===== src/rtl/french_collision_ctrl.sv =====
// Purpose : per-frame frog/French-enemy bounding-box collision test with lives, invulnerability and game-over.
// Latency : startOfFrame in cycle k -> eval in k+2 -> hit/frog_reset/lives/state visible in k+3.
// Backpr. : none; a new startOfFrame overwrites in-flight coordinates, restart flushes the pipeline.
module french_collision_ctrl #(
  parameter int FRENCH_W      = 32,
  parameter int FRENCH_H      = 32,
  parameter int FROG_W        = 32,
  parameter int FROG_H        = 32,
  parameter int LIVES         = 3,
  parameter int INVULN_FRAMES = 60
) (
  input  logic        CLK,
  input  logic        RESETn,
  input  logic        startOfFrame,
  input  logic [10:0] frenchX,
  input  logic [10:0] frenchY,
  input  logic [10:0] frogX,
  input  logic [10:0] frogY,
  input  logic        restart,
  output logic        hit,
  output logic        frog_reset,
  output logic [2:0]  lives,
  output logic        invulnerable,
  output logic        game_over
);

  typedef enum logic [1:0] {
    ST_ARMED     = 2'd0,
    ST_INVULN    = 2'd1,
    ST_GAME_OVER = 2'd2
  } state_t;

  // Box extents minus one, widened so coordinate + extent never wraps.
  localparam logic [11:0] FRENCH_W_M1 = 12'(FRENCH_W - 1);
  localparam logic [11:0] FRENCH_H_M1 = 12'(FRENCH_H - 1);
  localparam logic [11:0] FROG_W_M1   = 12'(FROG_W - 1);
  localparam logic [11:0] FROG_H_M1   = 12'(FROG_H - 1);
  localparam logic [2:0]  LIVES_INIT  = 3'(LIVES);
  localparam logic [7:0]  INV_INIT    = 8'(INVULN_FRAMES);

  // S0 latches
  logic [10:0] french_x_q, french_x_d;
  logic [10:0] french_y_q, french_y_d;
  logic [10:0] frog_x_q, frog_x_d;
  logic [10:0] frog_y_q, frog_y_d;
  logic        eval_pending_q, eval_pending_d;

  // S1 result
  logic        overlap_q, overlap_d;
  logic        eval_valid_q, eval_valid_d;
  logic        overlap_now;

  // S2 state
  state_t      state_q, state_d;
  logic [2:0]  lives_q, lives_d;
  logic [7:0]  inv_cnt_q, inv_cnt_d;
  logic        hit_q, hit_d;
  logic        frog_reset_q;
  logic        invulnerable_q;
  logic        game_over_q;

  // S0: capture coordinates on every frame strobe; restart cancels the pending evaluation.
  always_comb begin
    french_x_d     = french_x_q;
    french_y_d     = french_y_q;
    frog_x_d       = frog_x_q;
    frog_y_d       = frog_y_q;
    eval_pending_d = startOfFrame && !restart;
    if (startOfFrame) begin
      french_x_d = frenchX;
      french_y_d = frenchY;
      frog_x_d   = frogX;
      frog_y_d   = frogY;
    end
  end

  // S1: inclusive AABB overlap on 12-bit zero-extended coordinates (shared edge pixels collide).
  always_comb begin
    logic [11:0] fx, fy, gx, gy;
    fx = {1'b0, french_x_q};
    fy = {1'b0, french_y_q};
    gx = {1'b0, frog_x_q};
    gy = {1'b0, frog_y_q};
    overlap_now = (fx <= gx + FROG_W_M1)   &&
                  (gx <= fx + FRENCH_W_M1) &&
                  (fy <= gy + FROG_H_M1)   &&
                  (gy <= fy + FRENCH_H_M1);
  end

  // S1: register the overlap result alongside a one-cycle valid strobe.
  always_comb begin
    overlap_d    = eval_pending_q ? overlap_now : overlap_q;
    eval_valid_d = eval_pending_q && !restart;
  end

  // S2: life/invulnerability state machine; restart outranks any same-cycle evaluation.
  always_comb begin
    state_d   = state_q;
    lives_d   = lives_q;
    inv_cnt_d = inv_cnt_q;
    hit_d     = 1'b0;
    if (restart) begin
      state_d   = ST_ARMED;
      lives_d   = LIVES_INIT;
      inv_cnt_d = 8'd0;
    end else if (eval_valid_q) begin
      case (state_q)
        ST_ARMED: begin
          if (overlap_q) begin
            hit_d = 1'b1;
            if (lives_q <= 3'd1) begin
              lives_d = 3'd0;
              state_d = ST_GAME_OVER;
            end else begin
              lives_d = lives_q - 3'd1;
              if (INV_INIT != 8'd0) begin
                state_d   = ST_INVULN;
                inv_cnt_d = INV_INIT;
              end
            end
          end
        end
        ST_INVULN: begin
          // Overlaps are ignored; each evaluated frame burns one frame of protection.
          if (inv_cnt_q <= 8'd1) begin
            inv_cnt_d = 8'd0;
            state_d   = ST_ARMED;
          end else begin
            inv_cnt_d = inv_cnt_q - 8'd1;
          end
        end
        ST_GAME_OVER: begin
          lives_d = 3'd0;
        end
        default: begin
          state_d = ST_ARMED;
        end
      endcase
    end
  end

  // Pipeline registers and FSM state with registered output decodes.
  always_ff @(posedge CLK or negedge RESETn) begin
    if (!RESETn) begin
      french_x_q     <= 11'd0;
      french_y_q     <= 11'd0;
      frog_x_q       <= 11'd0;
      frog_y_q       <= 11'd0;
      eval_pending_q <= 1'b0;
      overlap_q      <= 1'b0;
      eval_valid_q   <= 1'b0;
      state_q        <= ST_ARMED;
      lives_q        <= LIVES_INIT;
      inv_cnt_q      <= 8'd0;
      hit_q          <= 1'b0;
      frog_reset_q   <= 1'b0;
      invulnerable_q <= 1'b0;
      game_over_q    <= 1'b0;
    end else begin
      french_x_q     <= french_x_d;
      french_y_q     <= french_y_d;
      frog_x_q       <= frog_x_d;
      frog_y_q       <= frog_y_d;
      eval_pending_q <= eval_pending_d;
      overlap_q      <= overlap_d;
      eval_valid_q   <= eval_valid_d;
      state_q        <= state_d;
      lives_q        <= lives_d;
      inv_cnt_q      <= inv_cnt_d;
      hit_q          <= hit_d;
      frog_reset_q   <= hit_d;
      invulnerable_q <= (state_d == ST_INVULN);
      game_over_q    <= (state_d == ST_GAME_OVER);
    end
  end

  assign hit          = hit_q;
  assign frog_reset   = frog_reset_q;
  assign lives        = lives_q;
  assign invulnerable = invulnerable_q;
  assign game_over    = game_over_q;

endmodule


===== config.mk =====
export PLATFORM = asap7
export DESIGN_NAME = french_collision_ctrl
export DESIGN_NICKNAME = d
export VERILOG_FILES = /design/src/rtl/french_collision_ctrl.sv
export SDC_FILE = /design/constraint.sdc
export NUM_CORES = 1
export LEC_CHECK = 0
export BUFFER_PORTS_ARGS = -buffer_cell BUFx2_ASAP7_75t_R
export CORE_UTILIZATION = 45
export CORNER = WC
export DETAILED_ROUTE_END_ITERATION = 8
export SETUP_SLACK_MARGIN = 50.0
export SLEW_MARGIN = 20
export SYNTH_ARGS = -nofsm -noshare
export SYNTH_HDL_FRONTEND = slang
export SYNTH_SLANG_ARGS = --single-unit

===== constraint.sdc =====
# times in ps, capacitances in fF
create_clock -name CLK -period 680 [get_ports CLK]
set_clock_uncertainty 10 [all_clocks]
set_input_delay 102 -clock CLK [delete_from_list [all_inputs] [get_ports CLK]]
set_output_delay 102 -clock CLK [all_outputs]
set_load 2 [all_outputs]

Yosys cells after proc, flatten, opt, wreduce, memory -nomap -nowiden

Index checks and enable logic that the tools add are counted.

Add/sub/neg operators: 6
$lt $le $gt $ge: 6
Equality and inequality tests: 6
Multiplexer cells: 21
Reductions and logical operators: 12

Operators by type and width:

| kind                                                           | count |
|---|---|
| adder 11 x 5 -> 12 bit, second input constant                  | 4 |
| less-or-equal comparator 11 x 12 -> 1 bit                      | 4 |
| 2-to-1 mux 8 bit                                               | 5 |
| case mux 8 bit (2 select lines)                                | 1 |
| 2-to-1 mux 3 bit                                               | 4 |
| 2-to-1 mux 2 bit                                               | 5 |
| less-or-equal comparator 8 x 1 -> 1 bit, second input constant | 1 |
| subtractor 8 x 1 -> 8 bit, second input constant               | 1 |
| inequality test 3 bit, second input constant                   | 2 |
| case mux 2 bit (3 select lines)                                | 1 |
| case mux 3 bit (2 select lines)                                | 1 |
| nonzero test 3 bit                                             | 2 |
| logical AND 1 bit                                              | 5 |
| == test 2 x 1 -> 1 bit, second input constant                  | 2 |
| == test 2 bit, second input constant                           | 2 |
| 2-to-1 mux 1 bit                                               | 4 |
| AND reduction 4 bit                                            | 1 |
| less-or-equal comparator 3 x 1 -> 1 bit, second input constant | 1 |
| AND reduction 3 bit                                            | 1 |
| subtractor 3 x 1 -> 3 bit, second input constant               | 1 |
| zero test 2 bit                                                | 1 |
| nonzero test 2 bit                                             | 1 |
| zero test 1 bit                                                | 1 |

Bits in registers: 63
Bits of input ports: 48

Logic depth before layout (Yosys ltp)

Gate-level depths: netlist of run 1.

Depth after elaboration: 7
Mapped depth: 11
Mapped depth without buffers: 8

Worst setup path after synthesis of run 1

OpenSTA, ideal clock, no wires.

Kind: register -> register
Start point: register frog_y_q[4]
End point: register overlap_q
Library setup time: 33.0 ps
Data arrival time: 522.7 ps
Required time: 637.0 ps
Path slack: 114.3 ps
Cell stages (with the launch flop): 11
Path buffers: 2
Period minus slack after synthesis: 565.7 ps
Cells stage by stage: DFFASRHQNx1 BUFx4f AND5x2 OR5x1 AO21x1 AND4x1 OA31x2 OR4x1 AOI22x1 AO32x1 BUFx3

Word-level cells in the longest chain between the ends: 4

Ends and longest elaborated chain:

| item                                      | RTL line | RTL |
|---|---|---|
| from (decl)                               | 45       | `logic [10:0] frog_y_q, frog_y_d;` |
| from (signal assigned)                    | 163      | `frog_y_q <= frog_y_d;` |
| adder 11 x 5 -> 12 bit                    | 86       | `(fy <= gy + FROG_H_M1) &&` |
| less-or-equal comparator 11 x 12 -> 1 bit | 86       |  |
| logical AND 1 bit                         | 85       | `(gx <= fx + FRENCH_W_M1) &&` |
| logical AND 1 bit (*)                     | 86       |  |
| to (signal assigned)                      | 165      | `overlap_q <= overlap_d;` |
| to (decl)                                 | 49       | `logic overlap_q, overlap_d;` |

Every way passes the cells marked *; elsewhere a longest branch is shown, timed or not.
A chain may end at the register's enable or synchronous reset.

Worst setup path in the final report of run 1

Start point: register french_y_q[3]
End point: register overlap_q

Word-level cells in the longest chain between the ends: 3

Ends and longest elaborated chain:

| item                                                                                       | RTL line | RTL |
|---|---|---|
| from (decl)                                                                                | 43       | `logic [10:0] french_y_q, french_y_d;` |
| from (signal assigned)                                                                     | 161      | `french_y_q <= french_y_d;` |
| adder 11 x 5 -> 12 bit / less-or-equal comparator 11 x 12 -> 1 bit (equally long branches) | 87, 86   |  |
| less-or-equal comparator 11 x 12 -> 1 bit / logical AND 1 bit (equally long branches)      | 87, 85   |  |
| logical AND 1 bit (*)                                                                      | 86       |  |

Marked as above.

==> parameters.txt, run 1 <==
Parameter                              Value

Outcome
  Outcome    finished, final reports clean

Routing
  Pre-Repair DR Iteration Count    4
  WL final    1540 um
  # DRC    0
  Post-route ant nets    0
  Vias per cell    7.25
  Via Count    5905
  Starting DRT DRC Count    151
  Per-cell routed wire length    1.90 um

Placement
  Port bufs    54
  Estimated wirelength of the detail-placed design    1170 um
  Number of placed cells counting well taps    797
  Dpl cell area    85.2 um2
  Final Wtd Congestion    0.556

Setup path
  Worst Setup End Kind    flop
  Worst path top cell family by delay    simple AND/OR/NAND/NOR gates
  Startpoint types    flop
  Worst Setup EP    overlap_q$_DFFE_PN0P_
  Worst stage delay on the critical path    134 ps
  CP Buf/Inv Count    0
  Reg2Reg Launch Point    french_y_q[3]$_DFFE_PN0P_
  Data arrival, critical path    662 ps
  Worst setup path category    flop to flop
  Critical Path Slowest Stage Cell    DFFASRHQNx1_ASAP7_75t_R
  Slack of the worst reg-to-reg path    92 ps
  Cell repeated most along the worst path    AO32x1_ASAP7_75t_R
  Worst endpoint required time    754 ps
  Depth of the worst register-to-register path    8
  Number of gates on the worst path with buffers counted    8
  Cells traversed along the worst timing path    AND5x2 > NOR2x2 > AND3x2 > OA21x2 > OR3x1 > OR4x1 > AO32x1 > AO32x1
  R2r endpoint    overlap_q$_DFFE_PN0P_
  First element of the critical path    french_y_q[3]$_DFFE_PN0P_
  Largest fanout of any net on the critical path    12

Floorplan
  Die area    233 um2
  Core region area    171 um2
  Initial core utilization    0.463
  I/O pin total    55
  Row Count    48
  Width of the chip    15.3 um
  Die Y-Extent    15.3 um

Run
  Number of violations of the max-capacitance limit    0

Min path
  Hold/Removal Path Class    input pin to flop
  Critical hold path startpoint    frogX[3]

Pwr
  NetSw    0.0936 mW
  Total Power    0.246 mW
  Part of the power in the clock network    0.255
  Logic gate share of total power    0.406
  Leakage Power    829 nW
  Power Internal    0.152 mW
  Sequential share of power    0.339
  Net switching share of the total power    0.380
  Highest ir drop seen on vdd    0.908 mV
  Pwr/cell area    2810 mW/mm2

Cells and area
  Most common cell after layout, fill and taps aside    BUFx2_ASAP7_75t_R
  Antenna diodes    0
  Final net count    762
  Layout cell share with drive strength beyond 1    0.319
  Highest-count cells in the layout ignoring fill and taps    72 x BUFx2_ASAP7_75t_R, 68 x AO21x1_ASAP7_75t_R, 63 x NOR2x1_ASAP7_75t_R, 63 x DFFASRHQNx1_ASAP7_75t_R, 63 x TIEHIx1_ASAP7_75t_R
  Area added between synthesis and finish    10.6%
  Design Area, Final    87.5 um2
  Final non-filler cell total    814
  Fill cell total of the finished layout    900

Clock network
  Clock insertion delay at the later pin of the skew report    92 ps
  TritonCTS clock tree    built
  Clock buffers created by TritonCTS    9
  Post-CTS Setup Inserts    0
  Number of sinks driven by the clock tree    63
  Hold-fix buffers at CTS    0
  Cells resized by post-CTS repair    0
  Maximum number of buffers from clock root to sink    2
  Clock Pin Slew Worst Setup and Hold Paths    35 ps
  Number of levels the H-tree was split into    3
  Clock root cell    BUFx4_ASAP7_75t_R

Synth
  Yosys warnings    1
  Dominant combinational cell family by area after synthesis    simple AND/OR/NAND/NOR gates
  Unique cell type count in the Yosys netlist    48
  Mean post-synth cell area    0.128 um2
  Flip-flop and latch count after synthesis    63
  Share of the synthesized area in compound gates (AO/OA/AOI/OAI)    0.262
  Simple-gate portion of the synthesized area    0.270
  Dominant register cell in the synthesized netlist    DFFASRHQNx1_ASAP7_75t_R
  FFs w/ async S/R, synth    1.00
  Adder and majority cell fraction of the synthesized area    0.00996
  Synthesized instance count    620
  XOR/XNOR share of the synthesized area    0.0614
  Post-Syn Area    79.1 um2
  Sequential share of the synthesized area    0.302

STA
  Clock period minus final worst setup slack    588 ps
  Final period util    0.864
  Setup Viol. Count Final    0
  Worst max-slew margin expressed relative to the limit    0.334
  Total Neg Setup Slack    0 ps
  Actual transition at the worst max-transition pin    213 ps
  Setup repair after global routing missed its margin    false
  Maximum clock frequency    1700 MHz
  Final hold vios    0
  Total count of max-transition violations in the final report    0

Global route
  Maximum number of pins on one net before global-route repair    64
  Total overflow reported by the global router    0
  Combined global-route utilization of all metal layers    0.0826
  Vias in the first global route    5383
  First-pass GRT wire length    2530 um
-- synth_stat cells, drive strengths merged, types with 15 or more instances --
cell,count,share of area
INV,59,0.033
OAI21,17,0.025
OR3,24,0.027
AND2,21,0.023
NAND2,23,0.025
XNOR2,23,0.047
AO21,68,0.075
OA21,43,0.056
BUF,56,0.062
OR4,15,0.020
DFFASRHQN,63,0.30
NOR2,64,0.072
AND3,24,0.027
-- sequential cells by signal, summed over array words and instances, names as in the netlist, 2 cells and up --
signal / cells
french_x_q: 11
french_y_q: 11
frog_x_q: 11
frog_y_q: 11
inv_cnt_q: 8
lives: 3
state_q: 2
-- metal layers --
metal / vias up / GRT usage / wire length, um
M1: 2289 / - / -
M2: 3253 / 0.214 / 673
M3: 329 / 0.147 / 693
M4: 34 / 0.0223 / 140
M5: 0 / 0.0231 / 37
M6: 0 / 0 / 0
M7: - / 0 / 0
-- kinds of logic after synthesis --
| group | count (synthesis) |
|---|---|
| XOR/XNOR | 30 |
| AND/OR/NAND/NOR | 216 |
| buffers and inverters | 115 |
| AO/OA/AOI/OAI | 189 |
| other | 1 |
| adder cells (fa/ha/maj) | 6 |
| flip-flops | 63 |
-- how the worst min path moves through the flow --
stage / cells past startpoint / to
2_1_floorplan: 0 / lives[0]$_DFFE_PN1P_
3_3_place_gp: 1 / eval_valid_q$_DFF_PN0_
4_1_cts: 2 / frog_x_q[3]$_DFFE_PN0P_
6_report: 2 / frog_x_q[3]$_DFFE_PN0P_
5_1_grt: 2 / frog_x_q[3]$_DFFE_PN0P_
3_5_place_dp: 1 / eval_valid_q$_DFF_PN0_
-- per-stage QoR --
step,hold slack [ps],setup WS [ps],util
2_1_floorplan,49.2,114,-
3_3_place_gp,82.9,105,0.499
3_5_place_dp,81.6,95.2,0.499
4_1_cts,21.3,95.2,0.509
5_1_grt,16.2,76.3,0.512
6_report,24.7,92.4,0.512
-- power groups by stage --
stage	Clock [mW]	Combinational (mW)	Sequential, mW
detailed placement	0	0.0985	0.0851
global route	0.0671	0.105	0.0842
floorplan	0	0.0956	0.0777
finish	0.0627	0.0999	0.0835
global placement	0	0.0980	0.0849
CTS	0.0639	0.0990	0.0834
-- area by class of cell --
type	count	area, um2	share of cell area
well taps	96	2.80	0.0320
clock buffers	11	1.30	0.0148
flip-flops and latches	63	23.9	0.273
tie cells	63	2.76	0.0315
inverters	59	2.58	0.0295
clock inverters	4	0.350	0.00400
repair buffers	77	6.14	0.0702
multi-input cells	441	47.7	0.545
No activity file was read; power rests on OpenSTA's default activity.
==> run 2: changes to the inputs <==
ABC_CLOCK_PERIOD_IN_PS = 680   (was not set)
CORE_UTILIZATION = 50   (was 45)
PLACE_DENSITY = 0.71   (was not set)
==> run 2 against run 1 <==
Net effect: final cell count is 1.1% lower; die area decreased by 8.7%; design area is 1.1% lower; global-route usage up 0.63 points; via count decreased by 0.86%; sequential share of layout area rose by 0.31 points; largest cell class unchanged.
==> parameters.txt, run 2 (synthesis results as in run 1) <==
Parameter                              Value

Placement
  Final Wtd Congestion    0.545 (-1.9%)
  Port bufs    54 (unchanged)
  Estimated wirelength of the detail-placed design    1130 um (-3.1%)

STA
  Setup Viol. Count Final    0 (unchanged)
  Final period util    0.866 (+0.00143)
  Clock period minus final worst setup slack    589 ps (+0.969 ps)
  Maximum clock frequency    1700 MHz (-0.16%)
  Actual transition at the worst max-transition pin    248 ps (+34.9 ps)
  Total count of max-transition violations in the final report    0 (unchanged)
  Worst max-slew margin expressed relative to the limit    0.225 (-0.109)
  Final hold vios    0 (unchanged)
  Setup repair after global routing missed its margin    false
  Total Neg Setup Slack    0 ps (unchanged)

Setup path
  Slack of the worst reg-to-reg path    91 ps (about the same)
  Startpoint types    flop
  Largest fanout of any net on the critical path    9 (-3)
  Data arrival, critical path    644 ps (-18 ps)
  Depth of the worst register-to-register path    8 (unchanged)
  Worst endpoint required time    736 ps (-19 ps)
  Worst setup path category    flop to flop
  R2r endpoint    overlap_q$_DFFE_PN0P_
  Worst Setup End Kind    flop
  Reg2Reg Launch Point    frog_x_q[4]$_DFFE_PN0P_

Routing
  Starting DRT DRC Count    146 (-3.3%)
  Per-cell routed wire length    1.88 um (-0.65%)
  Vias per cell    7.27 (+0.24%)
  Via Count    5854 (-0.86%)
  Post-route ant nets    0 (unchanged)
  WL final    1520 um (-1.7%)
  # DRC    0 (unchanged)
  Pre-Repair DR Iteration Count    4 (unchanged)

Clock network
  Clock root cell    BUFx4_ASAP7_75t_R
  Clock buffers created by TritonCTS    9 (unchanged)
  Clock insertion delay at the later pin of the skew report    93 ps (+2 ps)
  Number of sinks driven by the clock tree    63 (unchanged)
  Clock Pin Slew Worst Setup and Hold Paths    37 ps (+2 ps)
  Cells resized by post-CTS repair    0 (unchanged)
  Number of levels the H-tree was split into    3 (unchanged)
  TritonCTS clock tree    built
  Hold-fix buffers at CTS    0 (unchanged)
  Post-CTS Setup Inserts    0 (unchanged)
  Maximum number of buffers from clock root to sink    2 (unchanged)

Global route
  Combined global-route utilization of all metal layers    0.0890 (+0.00632)
  Total overflow reported by the global router    0 (unchanged)
  Vias in the first global route    5402 (+0.35%)
  First-pass GRT wire length    2520 um (-0.36%)
  Maximum number of pins on one net before global-route repair    67 (+4.7%)

Cells and area
  Antenna diodes    0 (unchanged)
  Most common cell after layout, fill and taps aside    AO21x1_ASAP7_75t_R
  Fill cell total of the finished layout    848 (-5.8%)
  Layout cell share with drive strength beyond 1    0.314 (-0.00478)
  Sequential cell area    23.9 um2 (unchanged)
  Area added between synthesis and finish    9.37%
  Highest-count cells in the layout ignoring fill and taps    68 x AO21x1_ASAP7_75t_R, 67 x BUFx2_ASAP7_75t_R, 63 x NOR2x1_ASAP7_75t_R, 63 x DFFASRHQNx1_ASAP7_75t_R, 63 x TIEHIx1_ASAP7_75t_R
  Final net count    756 (-0.79%)
  Combined area of the multi-input logic cells    47.7 um2 (unchanged)

Floorplan
  Die Y-Extent    14.6 um (-4.5%)
  Width of the chip    14.6 um (-4.5%)
  Die area    212 um2 (-8.7%)
  I/O pin total    55 (unchanged)
  Initial core utilization    0.508 (+0.0451)
  Core region area    156 um2 (-8.9%)
  Row Count    46 (-4.2%)

Min path
  Worst Hold Endpoint    frog_x_q[4]$_DFFE_PN0P_
  Hold/Removal Path Class    input pin to flop
  Worst hold stages    2 (unchanged)
  Critical hold path startpoint    frogX[4]

Pwr
  Highest ir drop seen on vdd    1.21 mV (+34%)
  Pwr/cell area    2820 mW/mm2 (+0.12%)
  Total Power    0.244 mW (-1.0%)
  Leakage Power    813 nW (-2.0%)

Outcome
  Outcome    finished, final reports clean

Run
  Number of violations of the max-capacitance limit    0 (unchanged)
[run 2: cell count changes in the layout (fill, tap and decap cells not counted), sizes merged]
| cell | previous run | this run |
|---|---|---|
| BUF | 88 | 81 |
| INV | 63 | 65 |
[run 2: stage by stage]
step / cells / setup slack (ps) / util / hold slack, ps / instance area (um2)
finish: 805 / 91.4 / 0.556 / 23.0 / 86.5
global route: 805 / 79.4 / 0.556 / 15.9 / 86.5
CTS: 805 / 91.5 / 0.556 / 20.1 / 86.5
detailed placement: 789 / 96.5 / 0.545 / 78.8 / 84.8
global placement: 789 / 106 / 0.545 / 77.8 / 84.8
floorplan: 682 / 114 / - / 49.2 / 81.8
[run 2: critical path: stages (launching register included)]
cell	delay, ps
DFFASRHQNx1_ASAP7_75t_R	136
AND5x2_ASAP7_75t_R	88
OR4x2_ASAP7_75t_R	84
XNOR2x1_ASAP7_75t_R	33
XOR2x1_ASAP7_75t_R	42
AND4x1_ASAP7_75t_R	56
AND3x1_ASAP7_75t_R	42
OA21x2_ASAP7_75t_R	32
AO32x1_ASAP7_75t_R	34
[run 2: layout make-up]
class / instances / area share
Clock buffer: 10 / 0.0126
Clock inverter: 6 / 0.00624
Inverter: 59 / 0.0298
Multi-Input combinational cell: 441 / 0.551
Sequential cell: 63 / 0.276
Tap cell: 92 / 0.0310
Tie cell: 63 / 0.0319
Timing Repair Buffer: 71 / 0.0610
[run 2: worst max-delay path by stage]
stage | endpoint | depth (start not counted) | slack, ps | startpoint
after floorplan | overlap_q$_DFFE_PN0P_ | 10 | 114 | frog_y_q[4]$_DFFE_PN0P_
after global placement | overlap_q$_DFFE_PN0P_ | 8 | 106 | frog_x_q[4]$_DFFE_PN0P_
after detailed placement | overlap_q$_DFFE_PN0P_ | 8 | 97 | frog_x_q[4]$_DFFE_PN0P_
after CTS | overlap_q$_DFFE_PN0P_ | 8 | 92 | frog_x_q[4]$_DFFE_PN0P_
after global routing | overlap_q$_DFFE_PN0P_ | 8 | 79 | frog_x_q[4]$_DFFE_PN0P_
final | overlap_q$_DFFE_PN0P_ | 8 | 91 | frog_x_q[4]$_DFFE_PN0P_
[run 2: layer usage]
metal / wire, um / vias up / part of all wire / global-route usage
M1: - / 2280 / - / -
M2: 615 / 3224 / 0.41 / 0.218
M3: 739 / 319 / 0.49 / 0.172
M4: 126 / 31 / 0.083 / 0.0211
M5: 36 / 0 / 0.024 / 0.0240
M6: 0 / 0 / 0 / 0
M7: 0 / - / 0 / 0
[run 2: power breakdown]
group          internal (mW)  switching (mW)
logic                 0.0499          0.0477
clock network         0.0262          0.0351
registers             0.0713          0.0126
==> run 3: changes to the inputs <==
CORE_MARGIN = 3   (was not set)
==> run 3 against run 2 <==
Net effect: power shrank 0.18%; setup slack lost 1.2 ps; clock-buffer cell count shrank 1; register-to-register slack is essentially flat; via count grew 0.84%; global-route usage shrank 3.3 points; final cell count shrank 0.12%; critical path depth is the same; highest routed layer unchanged; first-iteration DRC count shrank 22%; flip-flop and latch count is the same; design area grew 0.24%; combinational power is essentially flat.
==> parameters.txt, run 3 (synthesis results as in run 1) <==
Parameter                              Value

Outcome
  Outcome    finished, final reports clean

Setup path
  Worst setup path category    flop to flop
  Depth of the worst register-to-register path    8 (unchanged)
  Worst Setup End Kind    flop
  Startpoint types    flop
  Reg2Reg Launch Point    frog_x_q[4]$_DFFE_PN0P_
  Data arrival, critical path    651 ps (+7 ps)
  Slack of the worst reg-to-reg path    90 ps (about the same)
  Largest fanout of any net on the critical path    9 (unchanged)
  Worst endpoint required time    741 ps (+6 ps)
  R2r endpoint    overlap_q$_DFFE_PN0P_

Clock network
  Hold-fix buffers at CTS    0 (unchanged)
  Number of levels the H-tree was split into    3 (unchanged)
  Clock insertion delay at the later pin of the skew report    96 ps (+3 ps)
  Clock root cell    BUFx4_ASAP7_75t_R
  Cells resized by post-CTS repair    0 (unchanged)
  Clock Pin Slew Worst Setup and Hold Paths    38 ps (+2 ps)
  Maximum number of buffers from clock root to sink    2 (unchanged)
  TritonCTS clock tree    built
  Clock buffers created by TritonCTS    9 (unchanged)
  Post-CTS Setup Inserts    0 (unchanged)
  Number of sinks driven by the clock tree    63 (unchanged)

Floorplan
  Die Y-Extent    18.6 um (+27%)
  Row Count    45 (-2.2%)
  I/O pin total    55 (unchanged)
  Die area    345 um2 (+62%)
  Core region area    152 um2 (-2.2%)
  Width of the chip    18.6 um (+27%)
  Initial core utilization    0.519 (+0.0113)

Cells and area
  Highest-count cells in the layout ignoring fill and taps    69 x BUFx2_ASAP7_75t_R, 68 x AO21x1_ASAP7_75t_R, 63 x NOR2x1_ASAP7_75t_R, 63 x DFFASRHQNx1_ASAP7_75t_R, 63 x TIEHIx1_ASAP7_75t_R
  Combined area of the multi-input logic cells    47.7 um2 (unchanged)
  Sequential cell area    23.9 um2 (unchanged)
  Most common cell after layout, fill and taps aside    BUFx2_ASAP7_75t_R
  Final net count    757 (+0.13%)
  Area added between synthesis and finish    9.63%
  Antenna diodes    0 (unchanged)
  Layout cell share with drive strength beyond 1    0.315 (+0.000961)
  Fill cell total of the finished layout    824 (-2.8%)

Placement
  Estimated wirelength of the detail-placed design    1230 um (+8.7%)
  Final Wtd Congestion    0.543 (-0.37%)
  Port bufs    54 (unchanged)

Routing
  Starting DRT DRC Count    114 (-22%)
  Per-cell routed wire length    1.97 um (+4.7%)
  M3 wire length    712 um (-3.7%)
  # DRC    0 (unchanged)
  Post-route ant nets    0 (unchanged)
  Vias per cell    7.34 (+0.96%)
  Pre-Repair DR Iteration Count    3 (-1)
  WL final    1590 um (+4.5%)
  M2 Wirelength    646 um (+5.0%)
  Sum of M4 wire segment lengths after detailed routing    175 um (+39%)
  Via Count    5903 (+0.84%)

STA
  Setup Viol. Count Final    0 (unchanged)
  Clock period minus final worst setup slack    590 ps (+1.19 ps)
  Total Neg Setup Slack    0 ps (unchanged)
  Maximum clock frequency    1700 MHz (-0.20%)
  Setup repair after global routing missed its margin    false
  Final period util    0.867 (+0.00175)
  Actual transition at the worst max-transition pin    222 ps (-25.5 ps)
  Total count of max-transition violations in the final report    0 (unchanged)
  Final hold vios    0 (unchanged)
  Worst hold slack    20.2 ps (-2.85 ps)
  Worst max-slew margin expressed relative to the limit    0.305 (+0.0798)

Min path
  Critical hold path startpoint    frogX[3]
  Worst Hold Endpoint    frog_x_q[3]$_DFFE_PN0P_
  Hold/Removal Path Class    input pin to flop
  Worst hold stages    2 (unchanged)

Global route
  Maximum number of pins on one net before global-route repair    62 (-7.5%)
  Combined global-route utilization of all metal layers    0.0556 (-0.0334)
  First-pass GRT wire length    2580 um (+2.4%)
  Vias in the first global route    5289 (-2.1%)
  Total overflow reported by the global router    0 (unchanged)

Pwr
  Net switching share of the total power    0.401 (+0.00983)
  Logic gate share of total power    0.403 (about the same)
  Leakage Power    813 nW (about the same)
  Part of the power in the clock network    0.252 (about the same)
  NetSw    0.0976 mW (+2.3%)
  Power Internal    0.145 mW (-1.8%)
  Highest ir drop seen on vdd    0.852 mV (-30%)
  Sequential share of power    0.345 (about the same)
  Pwr/cell area    2810 mW/mm2 (-0.42%)

Run
  Number of violations of the max-capacitance limit    0 (unchanged)
-- run 3: changes by cell type in the layout (fill, tap and decap cells not counted), sizes merged --
cell	before	now
CKINVDC	0	1
-- run 3: area by class of cell --
| cell class | count | area share |
|---|---|---|
| clock buffer | 9 | 0.0106 |
| timing repair buffer | 72 | 0.0619 |
| clock inverter | 7 | 0.0103 |
| tie | 63 | 0.0318 |
| multi-input combinational | 441 | 0.550 |
| inverter | 59 | 0.0298 |
| sequential | 63 | 0.276 |
| tap | 90 | 0.0303 |
-- run 3: worst max-delay path by stage --
| stage | startpoint | end | slack (ps) | cells past startpoint |
|---|---|---|---|---|
| after global placement | frog_x_q[4]$_DFFE_PN0P_ | overlap_q$_DFFE_PN0P_ | 104 | 8 |
| after detailed placement | frog_x_q[4]$_DFFE_PN0P_ | overlap_q$_DFFE_PN0P_ | 95 | 8 |
| after CTS | frog_x_q[1]$_DFFE_PN0P_ | overlap_q$_DFFE_PN0P_ | 94 | 8 |
| after floorplan | frog_y_q[4]$_DFFE_PN0P_ | overlap_q$_DFFE_PN0P_ | 114 | 10 |
| final | frog_x_q[4]$_DFFE_PN0P_ | overlap_q$_DFFE_PN0P_ | 90 | 8 |
| after global routing | frog_x_q[4]$_DFFE_PN0P_ | overlap_q$_DFFE_PN0P_ | 76 | 8 |
-- run 3: layer usage --
metal / part of all wire / track usage / vias to the layer above
M2: 0.41 / 0.132 / 3278
M7: 0 / 0 / -
M5: 0.032 / 0.0147 / 0
M4: 0.11 / 0.0258 / 48
M6: 0 / 0 / 0
M1: - / - / 2282
M3: 0.45 / 0.0992 / 295
-- run 3: stage by stage --
step	utilization	instance area, um2	total power, mW	setup WS (ps)	instances
CTS	0.569	86.7	0.244	94.1	804
floorplan	-	81.8	0.173	114	682
detailed placement	0.558	84.9	0.183	95.2	788
finish	0.569	86.7	0.243	90.2	804
global route	0.569	86.7	0.253	76.2	804
global placement	0.558	84.9	0.181	104	788
-- run 3: power by group through the flow --
stage	logic [mW]	clock network [mW]	registers, mW
after CTS	0.0977	0.0622	0.0837
final	0.0981	0.0613	0.0838
after global routing	0.103	0.0650	0.0846
after global placement	0.0962	0	0.0852
after detailed placement	0.0973	0	0.0855
after floorplan	0.0956	0	0.0777
-- run 3: critical path, cell delays in order, from the launching register on --
cell,delay (ps)
DFFASRHQNx1_ASAP7_75t_R,138
AND5x2_ASAP7_75t_R,89
OR4x2_ASAP7_75t_R,85
XNOR2x1_ASAP7_75t_R,35
XOR2x1_ASAP7_75t_R,43
AND4x1_ASAP7_75t_R,57
AND3x1_ASAP7_75t_R,40
OA21x2_ASAP7_75t_R,31
AO32x1_ASAP7_75t_R,35
